[src/rtl/mem_debug_dumper_pkg.sv]
// Shared types and constants for the memory debug dumper.
package mem_debug_dumper_pkg;

  localparam int unsigned NB_BYTE         = 8;
  localparam int unsigned NB_DATA_DEFAULT = 32;
  localparam int unsigned BYTES_PER_WORD  = NB_DATA_DEFAULT / NB_BYTE;

  typedef enum logic [1:0] {
    StIdle,
    StWaitRd,
    StSend,
    StDone
  } state_e;

  // Bytes per debug word for a given word/byte width pair.
  function automatic int unsigned bytes_per_word(input int unsigned nb_data,
                                                 input int unsigned nb_byte);
    return nb_data / nb_byte;
  endfunction

endpackage

[src/rtl/mem_debug_dumper_if.sv]
// Debug-read and byte-stream signals of the memory dumper.
interface mem_debug_dumper_if #(
  parameter int unsigned NB_DATA   = 32,
  parameter int unsigned NB_BYTE   = 8,
  parameter int unsigned NUM_DIREC = 7
);
  logic                 i_start;
  logic [NUM_DIREC-1:0] o_direcc_debug;
  logic [NB_DATA-1:0]   i_data_debug;
  logic [NB_BYTE-1:0]   o_tx_data;
  logic                 o_tx_valid;
  logic                 i_tx_ready;
  logic                 o_busy;
  logic                 o_done;

  // Dumper side: drives the memory address and the byte stream.
  modport master (
    input  i_start, i_data_debug, i_tx_ready,
    output o_direcc_debug, o_tx_data, o_tx_valid, o_busy, o_done
  );

  // Environment side: memory, transmitter and requester.
  modport slave (
    output i_start, i_data_debug, i_tx_ready,
    input  o_direcc_debug, o_tx_data, o_tx_valid, o_busy, o_done
  );
endinterface

[src/rtl/mem_debug_dumper_word_serializer.sv]
// Holds one debug word and presents it a byte at a time, LSB first.
module word_serializer #(
  parameter int unsigned NB_DATA = 32,
  parameter int unsigned NB_BYTE = 8
) (
  input  logic               clk_i,
  input  logic               rst_ni,
  input  logic               load_i,
  input  logic [NB_DATA-1:0] word_i,
  input  logic               advance_i,
  output logic [NB_BYTE-1:0] byte_o,
  output logic               last_o
);
  import mem_debug_dumper_pkg::*;

  localparam int unsigned WordBytes = bytes_per_word(NB_DATA, NB_BYTE);
  localparam int unsigned CntW      = (WordBytes > 1) ? $clog2(WordBytes) : 1;

  logic [NB_DATA-1:0] word_q, word_d;
  logic [CntW-1:0]    cnt_q, cnt_d;

  // Load restarts at byte 0; advance steps through the word and wraps after the last byte.
  always_comb begin
    word_d = word_q;
    cnt_d  = cnt_q;
    if (load_i) begin
      word_d = word_i;
      cnt_d  = '0;
    end else if (advance_i) begin
      cnt_d = last_o ? '0 : cnt_q + 1'b1;
    end
  end

  // Word and byte counter registers.
  always_ff @(posedge clk_i or negedge rst_ni) begin
    if (!rst_ni) begin
      word_q <= '0;
      cnt_q  <= '0;
    end else begin
      word_q <= word_d;
      cnt_q  <= cnt_d;
    end
  end

  assign byte_o = word_q[cnt_q*NB_BYTE +: NB_BYTE];
  assign last_o = (cnt_q == CntW'(WordBytes - 1));

endmodule

[src/rtl/mem_debug_dumper.sv]
// Walks the data memory through its debug read port and streams every byte out.
module mem_debug_dumper #(
  parameter int unsigned NB_DATA   = 32,
  parameter int unsigned NB_BYTE   = mem_debug_dumper_pkg::NB_BYTE,
  parameter int unsigned NUM_SLOTS = 128,
  parameter int unsigned NUM_DIREC = $clog2(NUM_SLOTS)
) (
  input  logic               i_clock,
  input  logic               i_reset,
  mem_debug_dumper_if.master bus_if
);
  import mem_debug_dumper_pkg::*;

  localparam int unsigned          WordBytes = bytes_per_word(NB_DATA, NB_BYTE);
  localparam logic [NUM_DIREC-1:0] AddrStep  = NUM_DIREC'(WordBytes);
  localparam logic [NUM_DIREC-1:0] LastAddr  = NUM_DIREC'(NUM_SLOTS - WordBytes);

  state_e               state_q, state_d;
  logic [NUM_DIREC-1:0] addr_q, addr_d;
  logic                 tx_valid_q, tx_valid_d;
  logic                 busy_q, busy_d;
  logic                 done_q, done_d;
  logic                 ser_load, ser_advance, ser_last;
  logic [NB_BYTE-1:0]   ser_byte;

  word_serializer #(
    .NB_DATA (NB_DATA),
    .NB_BYTE (NB_BYTE)
  ) u_serializer (
    .clk_i     (i_clock),
    .rst_ni    (i_reset),
    .load_i    (ser_load),
    .word_i    (bus_if.i_data_debug),
    .advance_i (ser_advance),
    .byte_o    (ser_byte),
    .last_o    (ser_last)
  );

  // Next state; outputs are computed one cycle ahead so they come straight from flops.
  always_comb begin
    state_d     = state_q;
    addr_d      = addr_q;
    tx_valid_d  = tx_valid_q;
    busy_d      = busy_q;
    done_d      = 1'b0;
    ser_load    = 1'b0;
    ser_advance = 1'b0;
    unique case (state_q)
      StIdle: begin
        if (bus_if.i_start) begin
          addr_d  = '0;
          busy_d  = 1'b1;
          state_d = StWaitRd;
        end
      end
      // Address has been stable for a full cycle, so the falling-edge read has settled.
      StWaitRd: begin
        ser_load   = 1'b1;
        tx_valid_d = 1'b1;
        state_d    = StSend;
      end
      StSend: begin
        if (tx_valid_q && bus_if.i_tx_ready) begin
          ser_advance = 1'b1;
          if (ser_last) begin
            tx_valid_d = 1'b0;
            if (addr_q == LastAddr) begin
              busy_d  = 1'b0;
              done_d  = 1'b1;
              state_d = StDone;
            end else begin
              addr_d  = addr_q + AddrStep;
              state_d = StWaitRd;
            end
          end
        end
      end
      StDone: begin
        state_d = StIdle;
      end
      default: begin
        state_d = StIdle;
      end
    endcase
  end

  // FSM, address counter and registered outputs.
  always_ff @(posedge i_clock or negedge i_reset) begin
    if (!i_reset) begin
      state_q    <= StIdle;
      addr_q     <= '0;
      tx_valid_q <= 1'b0;
      busy_q     <= 1'b0;
      done_q     <= 1'b0;
    end else begin
      state_q    <= state_d;
      addr_q     <= addr_d;
      tx_valid_q <= tx_valid_d;
      busy_q     <= busy_d;
      done_q     <= done_d;
    end
  end

  assign bus_if.o_direcc_debug = addr_q;
  assign bus_if.o_tx_data      = ser_byte;
  assign bus_if.o_tx_valid     = tx_valid_q;
  assign bus_if.o_busy         = busy_q;
  assign bus_if.o_done         = done_q;

endmodule
[src/flat_wrapper.sv]
// flat-port wrapper written by rule: the top's interface ports become plain ports
module mem_debug_dumper_flat import mem_debug_dumper_pkg::*;
#(
  parameter int unsigned NB_DATA   = 32,
  parameter int unsigned NB_BYTE   = mem_debug_dumper_pkg::NB_BYTE,
  parameter int unsigned NUM_SLOTS = 128,
  parameter int unsigned NUM_DIREC = $clog2(NUM_SLOTS)
)
  (i_clock, i_reset, bus_if_i_start, bus_if_i_data_debug, bus_if_i_tx_ready, bus_if_o_direcc_debug, bus_if_o_tx_data, bus_if_o_tx_valid, bus_if_o_busy, bus_if_o_done);
  mem_debug_dumper_if #(.NB_DATA(NB_DATA), .NB_BYTE(NB_BYTE), .NUM_DIREC(NUM_DIREC)) bus_if_i ();
  input  logic i_clock;
  input  logic i_reset;
  input wire logic [$bits(bus_if_i.i_start)-1:0] bus_if_i_start;
  input wire logic [$bits(bus_if_i.i_data_debug)-1:0] bus_if_i_data_debug;
  input wire logic [$bits(bus_if_i.i_tx_ready)-1:0] bus_if_i_tx_ready;
  output wire logic [$bits(bus_if_i.o_direcc_debug)-1:0] bus_if_o_direcc_debug;
  output wire logic [$bits(bus_if_i.o_tx_data)-1:0] bus_if_o_tx_data;
  output wire logic [$bits(bus_if_i.o_tx_valid)-1:0] bus_if_o_tx_valid;
  output wire logic [$bits(bus_if_i.o_busy)-1:0] bus_if_o_busy;
  output wire logic [$bits(bus_if_i.o_done)-1:0] bus_if_o_done;
  assign bus_if_i.i_start = bus_if_i_start;
  assign bus_if_i.i_data_debug = bus_if_i_data_debug;
  assign bus_if_i.i_tx_ready = bus_if_i_tx_ready;
  assign bus_if_o_direcc_debug = bus_if_i.o_direcc_debug;
  assign bus_if_o_tx_data = bus_if_i.o_tx_data;
  assign bus_if_o_tx_valid = bus_if_i.o_tx_valid;
  assign bus_if_o_busy = bus_if_i.o_busy;
  assign bus_if_o_done = bus_if_i.o_done;
  mem_debug_dumper #(.NB_DATA(NB_DATA), .NB_BYTE(NB_BYTE), .NUM_SLOTS(NUM_SLOTS), .NUM_DIREC(NUM_DIREC)) u_core (.i_clock(i_clock), .i_reset(i_reset), .bus_if(bus_if_i));
endmodule
[config.mk]
export PLATFORM = asap7
export DESIGN_NAME = mem_debug_dumper_flat
export DESIGN_NICKNAME = d
export VERILOG_FILES = /design/src/rtl/mem_debug_dumper_pkg.sv /design/src/rtl/mem_debug_dumper_if.sv /design/src/rtl/mem_debug_dumper_word_serializer.sv /design/src/rtl/mem_debug_dumper.sv /design/src/flat_wrapper.sv
export SDC_FILE = /design/constraint.sdc
export NUM_CORES = 1
export LEC_CHECK = 0
export BUFFER_PORTS_ARGS = -buffer_cell BUFx4_ASAP7_75t_R
export CAP_MARGIN = 40
export CORE_MARGIN = 0.5
export CORE_UTILIZATION = 55
export CORNER = BC
export DETAILED_ROUTE_END_ITERATION = 8
export PLACE_DENSITY = 0.81
export SYNTH_ARGS = -nofsm -noshare
export SYNTH_HDL_FRONTEND = slang
export SYNTH_SLANG_ARGS = --single-unit
export TNS_END_PERCENT = 1
[constraint.sdc]
# times in ps, capacitances in fF
create_clock -name i_clock -period 190 [get_ports i_clock]
set_input_delay 28.5 -clock i_clock [delete_from_list [all_inputs] [get_ports i_clock]]
set_output_delay 28.5 -clock i_clock [all_outputs]
set_load 1 [all_outputs]
# --- Word-level counts from Yosys, hierarchy flattened ---
# Cells that the tools add are included.
totals:
  register_bits: 46
  input_bits: 36
  elab_cells: 57
op_classes:
  addsub: 2
  n_eq_ne: 10
  n_shift: 1
  muxes: 28
  reduce_logical: 9
ops:
  columns: ["operator", "count"]
  rows:
  - ["variable part select 32 x 6 -> 8 bit", 1]
  - ["two-way mux 7 bit", 4]
  - ["two-way mux 2 bit", 7]
  - ["one-hot mux 7 bit (2 select lines)", 1]
  - ["two-way mux 1 bit", 13]
  - ["AND reduction 5 bit", 2]
  - ["one-hot mux 2 bit (4 select lines)", 1]
  - ["adder 7 x 3 -> 7 bit (second input constant)", 1]
  - ["== test 7 bit (second input constant)", 1]
  - ["== test 2 bit (second input constant)", 3]
  - ["!= test 2 bit (second input constant)", 3]
  - ["AND reduction 3 bit", 2]
  - ["nonzero test 2 bit", 3]
  - ["!= test 2 x 1 -> 1 bit (second input constant)", 2]
  - ["one-hot mux 1 bit (2 select lines)", 2]
  - ["adder 2 x 1 -> 2 bit (second input constant)", 1]
  - ["== test 2 x 1 -> 1 bit (second input constant)", 1]
  - ["logical NOT 2 bit", 1]
  - ["logical AND 1 bit", 1]

# --- Logic depth before layout (Yosys ltp) ---
# Gate-level depths: netlist (run 1).
depth:
  ltp_word: 5
  ltp_mapped: 7

# --- By module ---
# A second synthesis (run 1) with hierarchy kept.
unflattened:
  hier_cells: 235
  hier_area_um2: 33.199
modules_own_cells:
  columns: ["module", "n_inst", "cells_per_inst", "area_each_um2", "seq_area_each_um2"]
  rows:
  - ["word_serializer", 1, 174, 24.844, 12.889]
  - ["mem_debug_dumper", 1, 61, 8.354, 3.791]

# --- Least setup slack after synthesis (run 1) ---
# OpenSTA, ideal clock, no wires.
synth_path:
  path_type: "reg2reg"
  startpoint: "register u_core.u_serializer.cnt_q[1]"
  endpoint: "register u_core.addr_q[4] (netlist: u_core.bus_if.o_direcc_debug[4])"
  setup_ps: 5.9
  arrival_ps: 165.7
  required_time_ps: 184.1
  setup_slack_ps: 18.4
  path_stages_with_launch: 6
  path_buffers: 1
  synth_period_minus_slack_ps: 171.6
  cell_sequence: "DFFASRHQNx1 > BUFx6f > OR2x2 > OR5x2 > AO221x1 > OA211x2"
synth_via:
  elab_chain_len: 3
synth_rtl:
  columns: ["element", "line", "source"]
  rows:
  - ["start: declaration", "mem_debug_dumper_word_serializer.sv:20", "logic [CntW-1:0] cnt_q, cnt_d;"]
  - ["start signal: assignment", "mem_debug_dumper_word_serializer.sv:41", "cnt_q <= cnt_d;"]
  - ["== test 2 bit", "mem_debug_dumper_word_serializer.sv:46", "assign last_o = (cnt_q == CntW'(WordBytes - 1));"]
  - ["!= test 2 bit (no line)", null, null]
  - ["AND reduction 5 bit (no line)", null, null]
  - ["end signal: assignment", "mem_debug_dumper.sv:97", "addr_q <= addr_d;"]
  - ["end: declaration", "mem_debug_dumper.sv:19", "logic [NUM_DIREC-1:0] addr_q, addr_d;"]
# No other way between the ends.
# A chain may end at the register's enable or synchronous reset.

# --- Worst setup path after layout (run 1) ---
layout_path:
  startpoint: "register u_core.u_serializer.cnt_q[1]"
  endpoint: "output bus_if_o_tx_data[4]"
layout_via:
  elab_chain_len: 1
layout_rtl:
  columns: ["element", "line", "source"]
  rows:
  - ["variable part select 32 x 6 -> 8 bit", "mem_debug_dumper_word_serializer.sv:45", "assign byte_o = word_q[cnt_q*NB_BYTE +: NB_BYTE];"]
  - ["end: declaration", "flat_wrapper.sv:17", "output wire logic [$bits(bus_if_i.o_tx_data)-1:0] bus_if_o_tx_data;"]
# No other way between the ends.

==> metrics.txt, run 1 <==
R2R depth=4; asr flop ratio synth=1.00; Setup Slack @ Placement=approximately 14 ps; Core Footprint=about 58 um^2; Iteration-0 DRC Markers=33; Final Instance Count excl. Fillers=about 390; sequential-to-total area share from yosys stat=0.505; Final Core Density=0.736; combinational power share=0.523; Register Area=16.7 um^2; Crit Path Max Fanout=28; Slew headroom=0.734; Die ar.=76.6 um^2; Final Net Count=~370; status=complete, but fails checks; commonest non-fill, non-tap cells in the layout=BUFx4, AO21x1, DFFASRHQNx1, TIEHIx1, INVx1; DRC=0; post-detail-place hpwl=437 um; final instance area=around 43 um^2; # port buffers=around 50; failing checks=setup timing; commonest non-fill, non-tap cell in the layout=BUFx4; Mapped Cells=around 240; Worst Min Path Start=bus_if_i_data_debug[12]; number of global-route vias before repair=around 2,200; worst vdd ir=0.00879 V; post-route ant nets=0; Yosys reg bits=44; leak pwr=roughly 0.021 uW; Die Width=between 8 and 9 um; drt first pass iters=4; FF-to-FF setup slack=slightly above 4 ps; grt total ovfl=0; TritonCTS clock tree=built; clk_skew=about 3.3 ps; worst-skew pair later-pin latency=between 30 and 40 ps; first-pass GRT wire length=roughly 960 um; period utilization=1.13; CP endpoint kind=output pin; hold endpoint=u_core.u_serializer.word_q[12]; crit path kind=reg -> out; TritonCTS Sinks=44; Sequential Power Share=0.367; area of placed instances=roughly 42 um^2; Cell Pwr Density=between 30,000 and 40,000 nW/um^2; Achievable Freq=roughly 4600 MHz; drt via density=6.16; Cells after DPL=384; P&R area growth vs syn=29.1%; Post-Syn Area=33.0 um^2; area of the multi-input gates=about 14 um^2; Int Power=approximately 1100 uW; startpoint types=flop; Synth cell types=26; Antenna Cells=0; predominant post-synthesis flop cell=DFFASRHQNx1; RSZ-0062 raised after global routing=true; PnR worst setup slack=-25.6 ps; initial core utilization=0.570; final setup fails=8; max-slew violations=0; max cap viols=0; Max Root-Sink Buffers=2; RR Startpoint=u_core.state_q[0]; layout cell share with drive strength beyond 1=0.282; Fillers=315; Clk pwr share=0.110; final worst path period need=between 200 and 250 ps; reg-to-reg endpoint=u_core.bus_if.o_tx_valid; Via Count=roughly 2,400; TNS Setup=-190 ps; Min-Delay Path Class=in -> reg; Avg Cell Area, Syn=approximately 0.14 um^2; final-report hold violation count=0; Inserted Clock Buffers=5; Net Sw Frac=0.361; routability cong.=between 0.5 and 0.6; pin count of the biggest net entering global routing=45; Routed WL=572 um; IO Pins=54; chip height=8.75 um; Hold Path Depth=2; CTS H-Tree Depth=2; clk root buf=BUFx2; CP Data Arrival Time=roughly 190 ps; worst slew pin tran=roughly 85 ps; net switching power=approximately 600 uW; Critical Path RT=roughly 160 ps; row cnt=28; Synth warnings=1; GRT Overall Usage=0.0980; DR WL/cell=1.46 um; clock slew at reported path FFs=between 20 and 30 ps
synthesized netlist by cell type (4+ instances only):
master,number,area (um^2)
NOR2x1,28,2.45
INVx1,30,1.31
NAND2x1,10,0.875
AND3x1,16,1.40
AO21x1,50,4.37
OA21x2,5,0.510
BUFx2,14,1.02
OA211x2,9,1.05
OR3x1,4,0.350
OR4x1,4,0.408
DFFASRHQNx1,44,16.7
layout make-up:
cell class	instances	share of cell area
Clock buffer	7	0.0157
Tie cell	46	0.0472
Timing Repair Buffer	65	0.153
Multi-Input combinational cell	145	0.323
Sequential cell	44	0.391
Tap cell	56	0.0383
Inverter	30	0.0311
stage by stage:
stage / power, uW / hold WS, ps
after floorplan: 1270 / 11.6
after global placement: 1460 / 39.5
after detailed placement: 1470 / 39.7
after CTS: 1660 / 2.96
after global routing: 1710 / 0.0872
final: 1660 / 2.22
sequential cells by signal (all words and copies together) (netlist names):
signal and cells:
u_core.bus_if.o_tx_valid 1, u_core.bus_if.o_direcc_debug 5, u_core.state_q 2, u_core.u_serializer.cnt_q 2, u_core.u_serializer.word_q 32, u_core.bus_if.o_done 1
u_core.bus_if.o_busy 1
worst max-delay path, stage by stage, from the launching register on:
cell and delay, ps:
DFFASRHQNx1 49, BUFx10 26, NAND2x1 8, OA211x2 26
AO21x1 16, BUFx4 18
timing repair:
action | 4_1_cts | 5_1_grt
resized for setup | 2 | 1
hold buffers | 1 | 0
hold endpoints to repair | 3 | 0
endpoints found under the setup margin | 8 | 10
setup buffers | 1 | 0
pin swaps | 0 | 1
layer usage:
layer	global-route usage	wire, um	vias up
M6	0	0	0
M7	0	0	-
M1	-	-	949
M3	0.184	278	170
M5	0.0326	21	0
M2	0.241	217	1266
M4	0.0274	55	34
worst max path at each step:
stage	startpoint	end	slack, ps	cells after the start
floorplan	u_core.u_serializer.cnt_q[1]	u_core.bus_if.o_direcc_debug[4]	18	5
global placement	u_core.u_serializer.cnt_q[1]	u_core.bus_if.o_direcc_debug[3]	15	5
detailed placement	u_core.u_serializer.cnt_q[1]	u_core.bus_if.o_direcc_debug[3]	14	5
CTS	u_core.u_serializer.cnt_q[1]	bus_if_o_tx_data[6]	-25	5
global route	u_core.u_serializer.cnt_q[1]	bus_if_o_tx_data[2]	-32	5
finish	u_core.u_serializer.cnt_q[1]	bus_if_o_tx_data[4]	-26	5
power by group through the flow:
stage	combinational, uW	clock (uW)	sequential (uW)
6_report	869	183	610
4_1_cts	865	184	610
3_5_place_dp	851	0	622
2_1_floorplan	657	0	609
3_3_place_gp	842	0	620
5_1_grt	903	193	618
cells by family (layout without fill, tap and decap cells):
group | count (synthesis) | count (layout) | synth area share
flip-flops | 44 | 44 | 0.505
other | 2 | 46 | 0.00265
AND/OR/NAND/NOR | 73 | 73 | 0.202
buffers and inverters | 47 | 102 | 0.0803
AO/OA/AOI/OAI | 72 | 72 | 0.211
(Power assumes the default switching activity.)
==> run 2, diff against run 1 <==
SKIP_CTS_REPAIR_TIMING = 1   (was not set)
==> run 2 against run 1 <==
The flow still finishes with violations (setup timing). Sequential power hardly changed. Fmax is 2.2% lower. Via count is 0.29% lower. Sequential cell count stayed put. Clock-buffer cell count stayed put. Total power is 0.13% lower. Sequential share of layout area is 0.16 points higher. Die area stayed put. Routed wire length is 0.35% higher. Clock power hardly changed. First-iteration DRC count stayed put. Largest power group unchanged.
==> metrics.txt, run 2 (same netlist as run 1, synthesis figures left out) <==
status=complete, but fails checks (unchanged); failing checks=setup timing (unchanged); first-pass GRT wire length=957 um (was 959 um); worst slew pin tran=85.1 ps (was 85.2 ps); top layer in use=M5 (unchanged); Die ar.=76.6 um^2 (unchanged); TritonCTS Sinks=44 (unchanged); Int Power=1060 uW (about the same); Via Count=2,412 (was 2,419); Min-Delay Path Class=in -> reg (unchanged); startpoint types=flop (unchanged); Critical Path RT=162 ps (about the same); Max Root-Sink Buffers=2 (unchanged); area of the multi-input gates=13.6 um^2 (was 13.8 um^2); DR WL/cell=1.46 um (about the same); CP endpoint kind=output pin (unchanged); final worst path period need=220 ps (was 216 ps); final-report hold violation count=0 (unchanged); reg-to-reg endpoint=u_core.bus_if.o_direcc_debug[4] (was u_core.bus_if.o_tx_valid); IO Pins=54 (unchanged); drt first pass iters=4 (unchanged); # port buffers=51 (unchanged); Routed WL=574 um (was 572 um); R2R depth=5 (was 4); clock slew at reported path FFs=29 ps (about the same); initial core utilization=0.570 (unchanged); pin count of the biggest net entering global routing=45 (unchanged); post-detail-place hpwl=437 um (unchanged); max cap viols=0 (unchanged); Core Footprint=58.0 um^2 (unchanged); clk root buf=BUFx2 (unchanged); Die Width=8.75 um (unchanged); Register Area=16.7 um^2 (unchanged); TNS Setup=-228 ps (was -190 ps); DR WL M3=280 um (was 278 um); Worst Min Path Start=bus_if_i_data_debug[12] (unchanged); Final Instance Count excl. Fillers=393 (unchanged); Largest register FFs=32 (unchanged); P&R area growth vs syn=28.6% (was 29.1%); Slowest-stage cell, CP=DFFASRHQNx1 (unchanged); routability cong.=0.527 (unchanged); Final Net Count=373 (unchanged); CP max stage delay=53 ps (was 49 ps); Net Sw Frac=0.361 (about the same); family with the most delay on the worst path=flip-flops (unchanged); Cells after DPL=384 (unchanged); hold endpoint=u_core.u_serializer.word_q[12] (unchanged); Biggest register=u_core.u_serializer.word_q (unchanged); Antenna Cells=0 (unchanged); commonest non-fill, non-tap cell in the layout=BUFx4 (unchanged); RR Startpoint=u_core.u_serializer.cnt_q[1] (was u_core.state_q[0]); Cell Pwr Density=39,100 nW/um^2 (was 39,000 nW/um^2); CP Data Arrival Time=192 ps (was 187 ps); net switching power=599 uW (was 601 uW); commonest non-fill, non-tap cells in the layout=BUFx4, AO21x1, DFFASRHQNx1, TIEHIx1, INVx1 (unchanged); worst-skew pair later-pin latency=40 ps (about the same); worst path cell trace=BUFx10, NAND2x1, OA211x2, AO21x1, BUFx4 (unchanged); PnR worst setup slack=-30.5 ps (was -25.6 ps); Sequential Power Share=0.368 (was 0.367); RSZ-0062 raised after global routing=true (unchanged); M2 WL=218 um (was 217 um); layout cell share with drive strength beyond 1=0.279 (was 0.282); Iteration-0 DRC Markers=33 (unchanged); GRT Overall Usage=0.0978 (was 0.0980); Fillers=319 (was 315); DRC=0 (unchanged); CTS H-Tree Depth=2 (unchanged); period utilization=1.16 (was 1.13); grt total ovfl=0 (unchanged); Inserted Clock Buffers=5 (unchanged); Slew headroom=0.734 (about the same); FF-to-FF setup slack=3 ps (was 4 ps); max-slew violations=0 (unchanged); post-route ant nets=0 (unchanged); number of global-route vias before repair=2,242 (was 2,249); drt via density=6.14 (was 6.16); row cnt=28 (unchanged); chip height=8.75 um (unchanged); worst vdd ir=0.00877 V (was 0.00879 V); leak pwr=0.0210 uW (was 0.0211 uW); TritonCTS clock tree=built (unchanged); final setup fails=8 (unchanged); combinational power share=0.521 (was 0.523); Crit Path Max Fanout=28 (unchanged); Clk pwr share=0.110 (about the same); Achievable Freq=4540 MHz (was 4640 MHz); CP Depth=5 (unchanged); M4 Routed Length=54 um (was 55 um); Hold Path Depth=2 (unchanged); crit path kind=reg -> out (unchanged); Buf/Inv on CP=2 (unchanged); clk_skew=3.27 ps (was 3.31 ps)
## run 2: worst max path at each step
stage                                      endpoint  slack (ps)                    startpoint
finish                          bus_if_o_tx_data[4]         -30  u_core.u_serializer.cnt_q[1]
detailed placement  u_core.bus_if.o_direcc_debug[3]          14  u_core.u_serializer.cnt_q[1]
CTS                             bus_if_o_tx_data[6]         -32  u_core.u_serializer.cnt_q[1]
floorplan           u_core.bus_if.o_direcc_debug[4]          18  u_core.u_serializer.cnt_q[1]
global route                    bus_if_o_tx_data[2]         -37  u_core.u_serializer.cnt_q[1]
global placement    u_core.bus_if.o_direcc_debug[3]          15  u_core.u_serializer.cnt_q[1]
## run 2: final cells by class
cell class | count | area share
timing repair buffer | 65 | 0.154
tap | 56 | 0.0384
multi-input combinational | 145 | 0.321
inverter | 30 | 0.0312
tie | 46 | 0.0474
sequential | 44 | 0.393
clock buffer | 7 | 0.0158
## run 2: worst register-to-register path: cells and delay by family, from the launching register on
family / cells / stage delay (ps)
simple gates: 3 / 80
flops: 1 / 53
compound gates: 1 / 22
buf+inv: 1 / 19
## run 2: through the flow
| stage | util | total power [uW] | cell area [um^2] | hold slack (ps) | worst slack, ps |
|---|---|---|---|---|---|
| global placement | 0.717 | 1460 | 41.6 | 39.5 | 15.3 |
| detailed placement | 0.717 | 1470 | 41.6 | 39.7 | 14.2 |
| floorplan | - | 1270 | 35.0 | 11.6 | 18.4 |
| global route | 0.733 | 1710 | 42.5 | 0.0872 | -37.0 |
| CTS | 0.729 | 1650 | 42.2 | -1.39 | -32.5 |
| finish | 0.733 | 1660 | 42.5 | 2.23 | -30.5 |
## run 2: metal layers
| layer | track usage | vias up |
|---|---|---|
| M4 | 0.0274 | 34 |
| M7 | 0 | - |
| M3 | 0.185 | 161 |
| M5 | 0.0314 | 0 |
| M1 | - | 949 |
| M6 | 0 | 0 |
| M2 | 0.240 | 1268 |
## run 2: power groups by stage
| stage | Sequential (uW) | Combinational [uW] | Clock (uW) |
|---|---|---|---|
| finish | 611 | 866 | 183 |
| global route | 618 | 901 | 193 |
| CTS | 612 | 852 | 184 |
| detailed placement | 622 | 851 | 0 |
| global placement | 620 | 842 | 0 |
| floorplan | 609 | 657 | 0 |
